[src/rtl/alarm_tone_driver.sv]
// Piezo tone driver for the one-hot buzzer alarm lines: per-channel square wave,
// minimum burst length, forced silent gap, and a saturating burst counter.
module alarm_tone_driver #(
  parameter int DIV1      = 4,
  parameter int DIV2      = 6,
  parameter int DIV3      = 8,
  parameter int MIN_BURST = 16,
  parameter int GAP_LEN   = 4,
  parameter int CNT_W     = 8
) (
  input  logic             clk,
  input  logic             rst,
  input  logic             ena,
  input  logic [2:0]       alarm_in,
  input  logic             clr_count,
  output logic             piezo,
  output logic             tone_active,
  output logic [1:0]       alarm_id,
  output logic [CNT_W-1:0] event_count
);

  localparam int MAXDIV = (DIV1 > DIV2) ? ((DIV1 > DIV3) ? DIV1 : DIV3)
                                        : ((DIV2 > DIV3) ? DIV2 : DIV3);
  localparam int HW = (MAXDIV > 1) ? $clog2(MAXDIV) : 1;
  localparam int BW = $clog2(MIN_BURST + 1);
  localparam int GW = (GAP_LEN > 1) ? $clog2(GAP_LEN) : 1;

  localparam logic [HW-1:0]    RLD1      = HW'(DIV1 - 1);
  localparam logic [HW-1:0]    RLD2      = HW'(DIV2 - 1);
  localparam logic [HW-1:0]    RLD3      = HW'(DIV3 - 1);
  localparam logic [BW-1:0]    BURST_MAX = BW'(MIN_BURST);
  localparam logic [GW-1:0]    GAP_RLD   = GW'(GAP_LEN - 1);
  localparam logic [CNT_W-1:0] CNT_MAX   = '1;

  typedef enum logic [1:0] {IDLE, TONE, GAP} state_t;

  state_t           state_q, state_d;
  logic             piezo_q, piezo_d;
  logic             tone_q, tone_d;
  logic [1:0]       id_q, id_d;
  logic [HW-1:0]    half_q, half_d;
  logic [BW-1:0]    burst_q, burst_d;
  logic [GW-1:0]    gap_q, gap_d;
  logic [CNT_W-1:0] cnt_q, cnt_d;

  logic [1:0] sel_id;
  logic       ch_live;

  function automatic logic [HW-1:0] reload(input logic [1:0] id);
    case (id)
      2'd1:    reload = RLD1;
      2'd2:    reload = RLD2;
      default: reload = RLD3;
    endcase
  endfunction

  always_comb begin
    // Lowest set bit wins when the detector reports more than one channel.
    if (alarm_in[0])      sel_id = 2'd1;
    else if (alarm_in[1]) sel_id = 2'd2;
    else if (alarm_in[2]) sel_id = 2'd3;
    else                  sel_id = 2'd0;

    case (id_q)
      2'd1:    ch_live = alarm_in[0];
      2'd2:    ch_live = alarm_in[1];
      2'd3:    ch_live = alarm_in[2];
      default: ch_live = 1'b0;
    endcase
  end

  always_comb begin
    state_d = state_q;
    piezo_d = piezo_q;
    tone_d  = tone_q;
    id_d    = id_q;
    half_d  = half_q;
    burst_d = burst_q;
    gap_d   = gap_q;
    cnt_d   = cnt_q;

    case (state_q)
      IDLE: begin
        piezo_d = 1'b0;
        tone_d  = 1'b0;
        id_d    = 2'd0;
        if (alarm_in != 3'b000) begin
          state_d = TONE;
          piezo_d = 1'b1;
          tone_d  = 1'b1;
          id_d    = sel_id;
          half_d  = reload(sel_id);
          burst_d = BW'(1);
          if (cnt_q != CNT_MAX) cnt_d = cnt_q + CNT_W'(1);
        end
      end
      TONE: begin
        if (!ch_live && (burst_q >= BURST_MAX)) begin
          state_d = GAP;
          piezo_d = 1'b0;
          tone_d  = 1'b0;
          id_d    = 2'd0;
          gap_d   = GAP_RLD;
        end else begin
          if (half_q == '0) begin
            piezo_d = ~piezo_q;
            half_d  = reload(id_q);
          end else begin
            half_d  = half_q - HW'(1);
          end
          if (burst_q != BURST_MAX) burst_d = burst_q + BW'(1);
        end
      end
      GAP: begin
        piezo_d = 1'b0;
        if (gap_q == '0) state_d = IDLE;
        else             gap_d   = gap_q - GW'(1);
      end
      default: state_d = IDLE;
    endcase

    // Clearing beats a simultaneous burst-start increment.
    if (clr_count) cnt_d = '0;
  end

  always_ff @(posedge clk or posedge rst) begin
    if (rst) begin
      state_q <= IDLE;
      piezo_q <= 1'b0;
      tone_q  <= 1'b0;
      id_q    <= 2'd0;
      half_q  <= '0;
      burst_q <= '0;
      gap_q   <= '0;
      cnt_q   <= '0;
    end else if (ena) begin
      state_q <= state_d;
      piezo_q <= piezo_d;
      tone_q  <= tone_d;
      id_q    <= id_d;
      half_q  <= half_d;
      burst_q <= burst_d;
      gap_q   <= gap_d;
      cnt_q   <= cnt_d;
    end
  end

  assign piezo       = piezo_q;
  assign tone_active = tone_q;
  assign alarm_id    = id_q;
  assign event_count = cnt_q;

endmodule

[config.mk]
export PLATFORM = asap7
export DESIGN_NAME = alarm_tone_driver
export DESIGN_NICKNAME = d
export VERILOG_FILES = /design/src/rtl/alarm_tone_driver.sv
export SDC_FILE = /design/constraint.sdc
export NUM_CORES = 1
export LEC_CHECK = 0
export ABC_CLOCK_PERIOD_IN_PS = 286
export BUFFER_PORTS_ARGS = -buffer_cell BUFx4_ASAP7_75t_R
export CAP_MARGIN = 15
export CORE_ASPECT_RATIO = 0.8
export CORE_MARGIN = 1
export CORE_UTILIZATION = 58
export CORNER = BC
export CTS_CLUSTER_SIZE = 10
export DETAILED_ROUTE_END_ITERATION = 12
export PLACE_DENSITY_LB_ADDON = 0.2
export SLEW_MARGIN = 20
export SYNTH_ARGS = -nofsm -noshare
export SYNTH_HDL_FRONTEND = slang
export SYNTH_SLANG_ARGS = --single-unit
[constraint.sdc]
# times in ps, capacitances in fF
create_clock -name clk -period 286 [get_ports clk]
set_input_delay 14.3 -clock clk [delete_from_list [all_inputs] [get_ports clk]]
set_output_delay 14.3 -clock clk [all_outputs]
set_load 1 [all_outputs]
==> results of run 1 <==
[sequential cells by signal, summed over array words and instances, names as in the netlist]
signal,flops
tone_active,1
event_count,8
alarm_id,2
half_q,3
gap_q,2
burst_q,5
piezo,1
state_q,2
[per-layer routing]
layer	vias to the layer above	global-route usage
M7	-	0
M6	0	0
M5	0	0.0198
M4	19	0.0218
M3	97	0.152
M2	914	0.173
M1	634	-
[cells in the final DEF (no fill, tap or decap), types with 2 or more instances in the layout]
master        n
OA211x2       4
OAI21x1       7
AND2x2        9
TIEHIx1      24
AO221x1       3
NAND2x1       5
OR3x1         8
OR5x1         2
AO32x1        4
NOR2x1        9
DFFASRHQNx1  24
BUFx4        18
AND3x1        8
OA21x2        7
OR4x1         2
AOI21x1      10
AO21x1       17
AND4x1        4
INVx1        29
BUFx2         3
[layout make-up]
class	instances	share of cell area
sequential	24	0.355
inverter	29	0.0495
timing repair buffer	19	0.0751
tie	24	0.0410
tap	40	0.0455
multi-input combinational	107	0.425
clock buffer	3	0.00853
[power by group]
part,switching (W),internal (W),total [W]
logic,0.000156,0.000148,0.000304
registers,0.0000582,0.000172,0.000230
clock network,0.0000359,0.0000144,0.0000503
[kinds of logic (layout without fill, tap and decap cells)]
group | Yosys count | count (layout) | synth area share
buf+inv | 38 | 51 | 0.0990
simple gates | 51 | 51 | 0.214
compound gates | 56 | 56 | 0.276
flops | 24 | 24 | 0.409
other cells | 1 | 24 | 0.00197
[how the worst max path moves through the flow]
stage               cells after the start              to  slack (ps)            from
global route                            6  event_count[5]          44  event_count[0]
floorplan                               7  event_count[5]          74  event_count[0]
global placement                        6  event_count[5]          58  event_count[0]
finish                                  6  event_count[5]          47  event_count[0]
detailed placement                      6  event_count[5]          54  event_count[0]
CTS                                     6  event_count[5]          50  event_count[0]
[worst max-delay path, stage by stage (launching register included)]
cell	delay [ps]
DFFASRHQNx1	61
OR4x1	37
OR5x1	37
AO32x1	47
OA21x2	24
NOR2x1	7
AO21x2	12
[per-stage QoR]
step | utilization | setup WS [ps]
floorplan | - | 73.8
global placement | 0.686 | 58.2
detailed placement | 0.686 | 54.3
CTS | 0.692 | 49.5
global route | 0.692 | 43.8
finish | 0.692 | 47.3
==> flow_results.xml, run 1 <==
<?xml version="1.0" encoding="UTF-8"?>
<metrics>
  <group name="die">
    <metric name="die_ar" unit="um2">67.3</metric>
    <metric name="row_count" unit="">20</metric>
    <metric name="dieWidth" unit="um">8.92</metric>
    <metric name="initial_utilization" unit="">0.601</metric>
    <metric name="die_y" unit="um">7.54</metric>
    <metric name="core_footprint" unit="um2">37.0</metric>
    <metric name="ios" unit="">19</metric>
  </group>
  <group name="global_routing">
    <metric name="grt_pass1_wl" unit="um">660</metric>
    <metric name="track_usage" unit="">0.0749</metric>
    <metric name="grt_overflow_total" unit="">0</metric>
    <metric name="maximum_number_of_pins_on_one_net_before_global_route_repair" unit="">25</metric>
    <metric name="vias_in_the_first_global_route" unit="">1544</metric>
  </group>
  <group name="timing">
    <metric name="slew_viol_final" unit="">0</metric>
    <metric name="skew" unit="ps">3.59</metric>
    <metric name="setup_repair_after_global_routing_missed_its_margin" unit="">no</metric>
    <metric name="layout_worst_path_cycle_share" unit="">0.835</metric>
    <metric name="worst-slew-pin-transition" unit="ps">144</metric>
    <metric name="fin_tns_setup" unit="ps">0</metric>
    <metric name="slew_headroom" unit="">0.550</metric>
    <metric name="setup-violations-final" unit="">0</metric>
    <metric name="fmax" unit="MHz">4190</metric>
    <metric name="hold_slack" unit="ps">3.39</metric>
    <metric name="finalWorstPathRequiredPeriod" unit="ps">239</metric>
    <metric name="hold_viol_final" unit="">0</metric>
  </group>
  <group name="layout">
    <metric name="antennaDiodeCount" unit="">0</metric>
    <metric name="finish.net_count" unit="">215</metric>
    <metric name="final_cell_area" unit="um2">25.6</metric>
    <metric name="final-instance-count-excl-fill" unit="">246</metric>
    <metric name="nFillCells" unit="">186</metric>
    <metric name="final-seq-area" unit="um2">9.10</metric>
    <metric name="area_growth_syn_to_layout" unit="%">15.2</metric>
    <metric name="ratio_of_cells_with_drive_above_1_in_the_final_layout" unit="">0.228</metric>
    <metric name="multiInputGateArea" unit="um2">10.9</metric>
  </group>
  <group name="clock_network">
    <metric name="worstSkewPairLatency" unit="ps">36</metric>
    <metric name="cts_tree" unit="">done</metric>
    <metric name="htreeDepth" unit="">1</metric>
    <metric name="root_buffer" unit="">BUFx2</metric>
    <metric name="cts.sink_count" unit="">24</metric>
    <metric name="clk_transition_reported_paths" unit="ps">28</metric>
    <metric name="clock_tree.buffer_depth" unit="">2</metric>
    <metric name="holdBufCountCts" unit="">0</metric>
    <metric name="postCtsSetupBuffers" unit="">0</metric>
    <metric name="cts_made_buffers" unit="">3</metric>
    <metric name="cts.repair.resized" unit="">0</metric>
  </group>
  <group name="power_and_ir_drop">
    <metric name="power.ir.vdd_worst" unit="mV">4.98</metric>
    <metric name="p_total" unit="W">0.000585</metric>
    <metric name="leakage" unit="nW">11.9</metric>
    <metric name="power-per-cell-area" unit="mW/mm2">22800</metric>
  </group>
  <group name="setup_path">
    <metric name="endpoint_kind" unit="">flop</metric>
    <metric name="worst-endpoint-arrival" unit="ps">262</metric>
    <metric name="r2r_slack" unit="ps">47</metric>
    <metric name="worst_r2r_path_depth" unit="">6</metric>
    <metric name="worst-path-max-fanout" unit="">7</metric>
    <metric name="worst-endpoint-required" unit="ps">309</metric>
    <metric name="worst_setup_path_category" unit="">reg -&gt; reg</metric>
    <metric name="worst_flop_to_flop_path_endpoint" unit="">event_count[5]</metric>
    <metric name="startpoint_type_of_the_worst_setup_path" unit="">flop</metric>
    <metric name="regToRegStartpoint" unit="">event_count[0]</metric>
  </group>
  <group name="logic_synthesis">
    <metric name="ys_seq_area_frac" unit="">0.409</metric>
    <metric name="synth-async-reset-ratio" unit="">1.00</metric>
    <metric name="netlist_area" unit="um2">22.2</metric>
    <metric name="synthCells" unit="">170</metric>
    <metric name="yosys.area.top_type_share" unit="">0.409</metric>
    <metric name="synth.largest_area_cell" unit="">DFFASRHQNx1</metric>
    <metric name="leading_cell_type_by_number_of_instances_after_synthesis" unit="">INVx1</metric>
    <metric name="synth_area_per_cell" unit="um2">0.131</metric>
    <metric name="ys.warnings.count" unit="">1</metric>
    <metric name="synth_seq_cells" unit="">24</metric>
    <metric name="ys_types" unit="">30</metric>
    <metric name="synth_top_cells_by_area" unit="">DFFASRHQNx1 41%, AO21x1 6.7%, INVx1 5.7%</metric>
    <metric name="synth-main-ff-cell" unit="">DFFASRHQNx1</metric>
    <metric name="synth.cells.most_frequent" unit="">29 x INVx1, 24 x DFFASRHQNx1, 17 x AO21x1</metric>
  </group>
  <group name="placed_design">
    <metric name="portBuffers" unit="">18</metric>
    <metric name="dpl_cell_area" unit="um2">25.4</metric>
    <metric name="placedCellCount" unit="">243</metric>
    <metric name="finalWeightedCongestion" unit="">0.549</metric>
    <metric name="dpl.hpwl" unit="um">299</metric>
  </group>
  <group name="detailed_routing">
    <metric name="detailroute.wirelength.m4" unit="um">28</metric>
    <metric name="wl_per_cell" unit="um">1.58</metric>
    <metric name="routed-wl-m3" unit="um">194</metric>
    <metric name="dr.pass1.iters" unit="">2</metric>
    <metric name="dr.first_iter.drc_count" unit="">29</metric>
    <metric name="drc" unit="">0</metric>
    <metric name="dr_total_vias" unit="">1664</metric>
    <metric name="drt.antenna.violating_nets" unit="">0</metric>
    <metric name="wl_m2" unit="um">149</metric>
    <metric name="top_layer_used" unit="">M5</metric>
    <metric name="vias_per_cell" unit="">6.76</metric>
    <metric name="total_length_of_routed_wires" unit="um">388</metric>
  </group>
  <group name="worst_hold_path">
    <metric name="worst_hold_path.num_cells" unit="">3</metric>
    <metric name="holdPathEnd" unit="">event_count[7]</metric>
    <metric name="min_from" unit="">ena</metric>
    <metric name="class_of_the_tightest_hold_or_removal_check" unit="">in -&gt; reg</metric>
  </group>
  <group name="status">
    <metric name="outcome" unit="">completed</metric>
  </group>
  <group name="job">
    <metric name="maximum_capacitance_violations" unit="">0</metric>
  </group>
</metrics>
No activity file was read; power rests on OpenSTA's default activity.
==> run 2, diff against run 1 <==
- ABC_CLOCK_PERIOD_IN_PS: 286 -> 210
- CORE_UTILIZATION: 58 -> 53
- clock period: 286 -> 210 ps (I/O delays scaled with it)
==> run 2 against run 1 <==
Net effect:
- power increased by 40%
- first-iteration DRC count increased by 83%
- die area increased by 7.1%
- count of clock-buffer cells in the layout unchanged
- register-to-register slack got worse by 37 ps
- final cell count increased by 4.5%
==> flow_results.xml, run 2 (synthesis results as in run 1) <==
<?xml version="1.0" encoding="UTF-8"?>
<metrics>
  <group name="job">
    <metric name="maximum_capacitance_violations" unit="">0</metric>
  </group>
  <group name="setup_path">
    <metric name="worst-endpoint-required" unit="ps">235</metric>
    <metric name="r2r_slack" unit="ps">10</metric>
    <metric name="worst-path-max-fanout" unit="">6</metric>
    <metric name="startpoint_type_of_the_worst_setup_path" unit="">flop</metric>
    <metric name="endpoint_kind" unit="">flop</metric>
    <metric name="worst_setup_path_category" unit="">reg -&gt; reg</metric>
    <metric name="worst-endpoint-arrival" unit="ps">225</metric>
  </group>
  <group name="placed_design">
    <metric name="portBuffers" unit="">18</metric>
    <metric name="placedCellCount" unit="">252</metric>
    <metric name="dpl.hpwl" unit="um">308</metric>
    <metric name="finalWeightedCongestion" unit="">0.532</metric>
  </group>
  <group name="detailed_routing">
    <metric name="dr.first_iter.drc_count" unit="">53</metric>
    <metric name="wl_per_cell" unit="um">1.55</metric>
    <metric name="dr_total_vias" unit="">1700</metric>
    <metric name="vias_per_cell" unit="">6.61</metric>
    <metric name="dr.pass1.iters" unit="">4</metric>
    <metric name="drt.antenna.violating_nets" unit="">0</metric>
    <metric name="drc" unit="">0</metric>
    <metric name="total_length_of_routed_wires" unit="um">399</metric>
  </group>
  <group name="global_routing">
    <metric name="vias_in_the_first_global_route" unit="">1539</metric>
    <metric name="maximum_number_of_pins_on_one_net_before_global_route_repair" unit="">25</metric>
    <metric name="grt_overflow_total" unit="">0</metric>
    <metric name="track_usage" unit="">0.0733</metric>
    <metric name="grt_pass1_wl" unit="um">695</metric>
  </group>
  <group name="layout">
    <metric name="final-instance-count-excl-fill" unit="">257</metric>
    <metric name="ratio_of_cells_with_drive_above_1_in_the_final_layout" unit="">0.260</metric>
    <metric name="largest_register_ffs" unit="">8</metric>
    <metric name="area_growth_syn_to_layout" unit="%">18.9</metric>
    <metric name="antennaDiodeCount" unit="">0</metric>
    <metric name="layout.cells.most_common" unit="">INVx1</metric>
    <metric name="layout_common_cells" unit="">29 x INVx1, 24 x DFFASRHQNx1, 24 x TIEHIx1</metric>
    <metric name="finish.net_count" unit="">224</metric>
  </group>
  <group name="clock_network">
    <metric name="worstSkewPairLatency" unit="ps">36</metric>
    <metric name="cts_tree" unit="">done</metric>
    <metric name="cts.repair.resized" unit="">0</metric>
    <metric name="htreeDepth" unit="">1</metric>
    <metric name="clock_tree.buffer_depth" unit="">2</metric>
    <metric name="cts_made_buffers" unit="">3</metric>
    <metric name="cts.sink_count" unit="">24</metric>
    <metric name="root_buffer" unit="">BUFx2</metric>
    <metric name="clk_transition_reported_paths" unit="ps">28</metric>
  </group>
  <group name="timing">
    <metric name="fin_tns_setup" unit="ps">0</metric>
    <metric name="fmax" unit="MHz">5000</metric>
    <metric name="slew_viol_final" unit="">0</metric>
    <metric name="hold_viol_final" unit="">0</metric>
    <metric name="setup_repair_after_global_routing_missed_its_margin" unit="">no</metric>
    <metric name="setup-violations-final" unit="">0</metric>
    <metric name="layout_worst_path_cycle_share" unit="">0.952</metric>
    <metric name="finalWorstPathRequiredPeriod" unit="ps">200</metric>
    <metric name="slew_headroom" unit="">0.537</metric>
    <metric name="worst-slew-pin-transition" unit="ps">148</metric>
    <metric name="skew" unit="ps">3.41</metric>
  </group>
  <group name="die">
    <metric name="dieWidth" unit="um">9.24</metric>
    <metric name="die_ar" unit="um2">72.0</metric>
    <metric name="row_count" unit="">21</metric>
    <metric name="die_y" unit="um">7.79</metric>
    <metric name="ios" unit="">19</metric>
    <metric name="initial_utilization" unit="">0.546</metric>
    <metric name="core_footprint" unit="um2">40.7</metric>
  </group>
  <group name="power_and_ir_drop">
    <metric name="power-per-cell-area" unit="mW/mm2">30900</metric>
    <metric name="leakage" unit="nW">12.7</metric>
    <metric name="power.ir.vdd_worst" unit="mV">8.71</metric>
  </group>
  <group name="status">
    <metric name="outcome" unit="">completed</metric>
  </group>
  <group name="worst_hold_path">
    <metric name="class_of_the_tightest_hold_or_removal_check" unit="">in -&gt; reg</metric>
  </group>
</metrics>
-- run 2: changes by cell type in the layout (fill, tap and decap cells not counted), sizes merged --
cell	change
BUF	+9
-- run 2: worst max-delay path: stages, from the launching register on --
cell and delay (ps):
DFFASRHQNx1 50, OR4x1 33, OR5x1 31, AO32x1 27, BUFx3 21, OAI21x1 7
AO22x1 19
-- run 2: worst paths after layout --
check | to | from | cells after the start
max in group asynchronous | half_q[0] | rst | 2
worst min register to register | tone_active | tone_active | 1
worst min-delay path | event_count[7] | clr_count | 3
worst max register to register | event_count[2] | event_count[3] | 6
worst max-delay path | event_count[2] | event_count[3] | 6
min in group asynchronous | burst_q[3] | rst | 2
-- run 2: through the flow --
stage | area, um2 | hold WS (ps) | total power (W) | util | worst slack (ps)
final | 26.4 | 1.18 | 0.000818 | 0.649 | 10.1
after global routing | 26.4 | 0.541 | 0.000850 | 0.649 | 3.20
after CTS | 26.4 | 0.742 | 0.000819 | 0.649 | 10.8
after detailed placement | 26.1 | 38.2 | 0.000753 | 0.641 | 13.9
after global placement | 26.1 | 38.1 | 0.000746 | 0.641 | 17.8
after floorplan | 23.3 | 28.7 | 0.000664 | - | 3.17
-- run 2: layer usage --
layer	vias up	wire, um	GRT usage	share of wire
M5	0	16	0.0210	0.040
M6	0	0	0	0
M3	85	198	0.146	0.50
M4	17	28	0.0225	0.070
M2	946	156	0.169	0.39
M1	652	-	-	-
M7	-	0	0	0
-- run 2: where the power goes --
group | internal (W) | total (W) | switching [W]
Clock | 0.0000197 | 0.0000684 | 0.0000488
Sequential | 0.000234 | 0.000305 | 0.0000711
Combinational | 0.000221 | 0.000445 | 0.000224
Total | 0.000475 | 0.000818 | 0.000343
-- run 2: what timing repair did --
item / in CTS / in global routing
hold buffers: 2 / 0
hold endpoints to repair: 4 / 0
setup buffers: 0 / 0
-- run 2: cell type report --
type	instances	area, um2
fill	227	14.3
multi-input combinational	107	10.9
sequential	24	9.10
timing repair buffer	28	2.68
inverter	29	1.27
tap	42	1.22
tie	24	1.05
clock buffer	3	0.219
==> run 3, diff against run 2 <==
- PLACE_DENSITY: unset -> 0.86
- PLACE_DENSITY_LB_ADDON: 0.2 -> unset
==> run 3 against run 2 <==
Net effect:
- final cell count is 2.7% higher
- fmax is 2.0% lower
- critical path depth did not move
- worst setup slack worse by 4.0 ps
- power up 2.8%
- clock power up 17%
- core utilization up 1.4 points
- global-route usage rose by 0.26 points
- wire length up 8.3%
- design area grew 2.1%
- clock skew grew 0.30 ps
==> flow_results.xml, run 3 (synthesis results as in run 1) <==
<?xml version="1.0" encoding="UTF-8"?>
<metrics>
  <group name="layout">
    <metric name="antennaDiodeCount" unit="">0</metric>
    <metric name="largest_register_ffs" unit="">8</metric>
    <metric name="ratio_of_cells_with_drive_above_1_in_the_final_layout" unit="">0.284</metric>
    <metric name="finish.net_count" unit="">230</metric>
    <metric name="area_growth_syn_to_layout" unit="%">21.4</metric>
    <metric name="nFillCells" unit="">214</metric>
    <metric name="layout.cells.most_common" unit="">INVx1</metric>
    <metric name="layout_common_cells" unit="">29 x INVx1, 24 x DFFASRHQNx1, 24 x TIEHIx1</metric>
  </group>
  <group name="timing">
    <metric name="hold_viol_final" unit="">0</metric>
    <metric name="hold_slack" unit="ps">7.83</metric>
    <metric name="setup-violations-final" unit="">0</metric>
    <metric name="fmax" unit="MHz">4900</metric>
    <metric name="setup_repair_after_global_routing_missed_its_margin" unit="">no</metric>
    <metric name="slew_viol_final" unit="">0</metric>
    <metric name="finalWorstPathRequiredPeriod" unit="ps">204</metric>
    <metric name="layout_worst_path_cycle_share" unit="">0.971</metric>
    <metric name="worst-slew-pin-transition" unit="ps">149</metric>
    <metric name="slew_headroom" unit="">0.535</metric>
    <metric name="fin_tns_setup" unit="ps">0</metric>
    <metric name="skew" unit="ps">3.70</metric>
  </group>
  <group name="setup_path">
    <metric name="regToRegStartpoint" unit="">event_count[3]</metric>
    <metric name="r2r_slack" unit="ps">6</metric>
    <metric name="worst-endpoint-arrival" unit="ps">230</metric>
    <metric name="worst-endpoint-required" unit="ps">236</metric>
    <metric name="worst_flop_to_flop_path_endpoint" unit="">event_count[1]</metric>
    <metric name="worst-path-max-fanout" unit="">4</metric>
    <metric name="startpoint_type_of_the_worst_setup_path" unit="">flop</metric>
    <metric name="endpoint_kind" unit="">flop</metric>
    <metric name="worst_setup_path_category" unit="">reg -&gt; reg</metric>
    <metric name="worst_r2r_path_depth" unit="">6</metric>
  </group>
  <group name="worst_hold_path">
    <metric name="holdPathEnd" unit="">alarm_id[0]</metric>
    <metric name="min_from" unit="">alarm_in[2]</metric>
    <metric name="worst_hold_path.num_cells" unit="">3</metric>
    <metric name="class_of_the_tightest_hold_or_removal_check" unit="">in -&gt; reg</metric>
  </group>
  <group name="clock_network">
    <metric name="root_buffer" unit="">BUFx2</metric>
    <metric name="cts_made_buffers" unit="">3</metric>
    <metric name="worstSkewPairLatency" unit="ps">38</metric>
    <metric name="cts.sink_count" unit="">24</metric>
    <metric name="htreeDepth" unit="">1</metric>
    <metric name="clock_tree.buffer_depth" unit="">2</metric>
    <metric name="cts_tree" unit="">done</metric>
    <metric name="clk_transition_reported_paths" unit="ps">33</metric>
  </group>
  <group name="global_routing">
    <metric name="grt_util_m2" unit="">0.176</metric>
    <metric name="grt_util_m4" unit="">0.0230</metric>
    <metric name="track_usage" unit="">0.0759</metric>
    <metric name="vias_in_the_first_global_route" unit="">1561</metric>
    <metric name="grt_overflow_total" unit="">0</metric>
    <metric name="grt-busiest-layer" unit="">M2</metric>
    <metric name="maximum_number_of_pins_on_one_net_before_global_route_repair" unit="">25</metric>
    <metric name="gr-usage-m3" unit="">0.157</metric>
    <metric name="grt_pass1_wl" unit="um">712</metric>
  </group>
  <group name="power_and_ir_drop">
    <metric name="power.ir.vdd_worst" unit="mV">9.56</metric>
    <metric name="power-per-cell-area" unit="mW/mm2">31100</metric>
    <metric name="leakage" unit="nW">13.3</metric>
    <metric name="p_total" unit="W">0.000841</metric>
  </group>
  <group name="detailed_routing">
    <metric name="drc" unit="">0</metric>
    <metric name="wl_per_cell" unit="um">1.64</metric>
    <metric name="dr_total_vias" unit="">1755</metric>
    <metric name="total_length_of_routed_wires" unit="um">432</metric>
    <metric name="dr.first_iter.drc_count" unit="">54</metric>
    <metric name="dr.pass1.iters" unit="">4</metric>
    <metric name="vias_per_cell" unit="">6.65</metric>
    <metric name="drt.antenna.violating_nets" unit="">0</metric>
  </group>
  <group name="job">
    <metric name="maximum_capacitance_violations" unit="">0</metric>
  </group>
  <group name="die">
    <metric name="die_ar" unit="um2">72.0</metric>
    <metric name="row_count" unit="">21</metric>
    <metric name="initial_utilization" unit="">0.546</metric>
    <metric name="die_y" unit="um">7.79</metric>
    <metric name="ios" unit="">19</metric>
    <metric name="dieWidth" unit="um">9.24</metric>
    <metric name="core_footprint" unit="um2">40.7</metric>
  </group>
  <group name="placed_design">
    <metric name="dpl.hpwl" unit="um">326</metric>
    <metric name="finalWeightedCongestion" unit="">0.531</metric>
    <metric name="portBuffers" unit="">18</metric>
  </group>
  <group name="status">
    <metric name="outcome" unit="">completed</metric>
  </group>
</metrics>
## run 3: critical path: stages (launching register included)
cell and delay, ps:
DFFASRHQNx1 52, OR4x1 34, OR5x1 31, AO32x1 29, BUFx3 20, OAI21x1 7
AO22x2 18
## run 3: worst max-delay path by stage
stage / from / end / cells after the start
finish: event_count[3] / event_count[1] / 6
floorplan: event_count[0] / event_count[5] / 7
global route: event_count[3] / event_count[1] / 6
CTS: event_count[2] / event_count[1] / 6
global placement: event_count[2] / event_count[1] / 6
detailed placement: event_count[2] / event_count[1] / 6
## run 3: per-stage QoR
stage	setup slack, ps	cells	cell area [um2]	utilization
2_1_floorplan	3.17	193	23.3	-
3_3_place_gp	13.5	253	26.2	0.643
3_5_place_dp	8.07	253	26.2	0.643
4_1_cts	3.86	261	26.8	0.657
5_1_grt	0.193	264	27.0	0.663
6_report	6.12	264	27.0	0.663
## run 3: report_power, final
| part | switching, W | internal (W) | total (W) |
|---|---|---|---|
| Clock | 0.0000573 | 0.0000225 | 0.0000798 |
| Combinational | 0.000229 | 0.000227 | 0.000456 |
| Sequential | 0.0000712 | 0.000234 | 0.000305 |
## run 3: repair_timing
action / in CTS / in global routing
hold buffers: 4 / 0
setup endpoints to repair: 0 / 2
resized for setup: 0 / 0
endpoints found under the hold margin: 8 / 0
setup buffers: 0 / 3
## run 3: routing by layer
metal / vias to the layer above / routed length [um]
M2: 946 / 156
M3: 125 / 216
M1: 665 / -
M5: 0 / 10
M7: - / 0
M6: 0 / 0
M4: 19 / 48
## run 3: area by class of cell
class,count,area (um2),area share
clock buffer,3,0.219,0.00809
clock inverter,1,0.0729,0.00270
inverter,29,1.27,0.0470
multi-input combinational,107,10.9,0.404
sequential,24,9.10,0.337
tap,42,1.22,0.0453
tie,24,1.05,0.0389
timing repair buffer,34,3.18,0.118
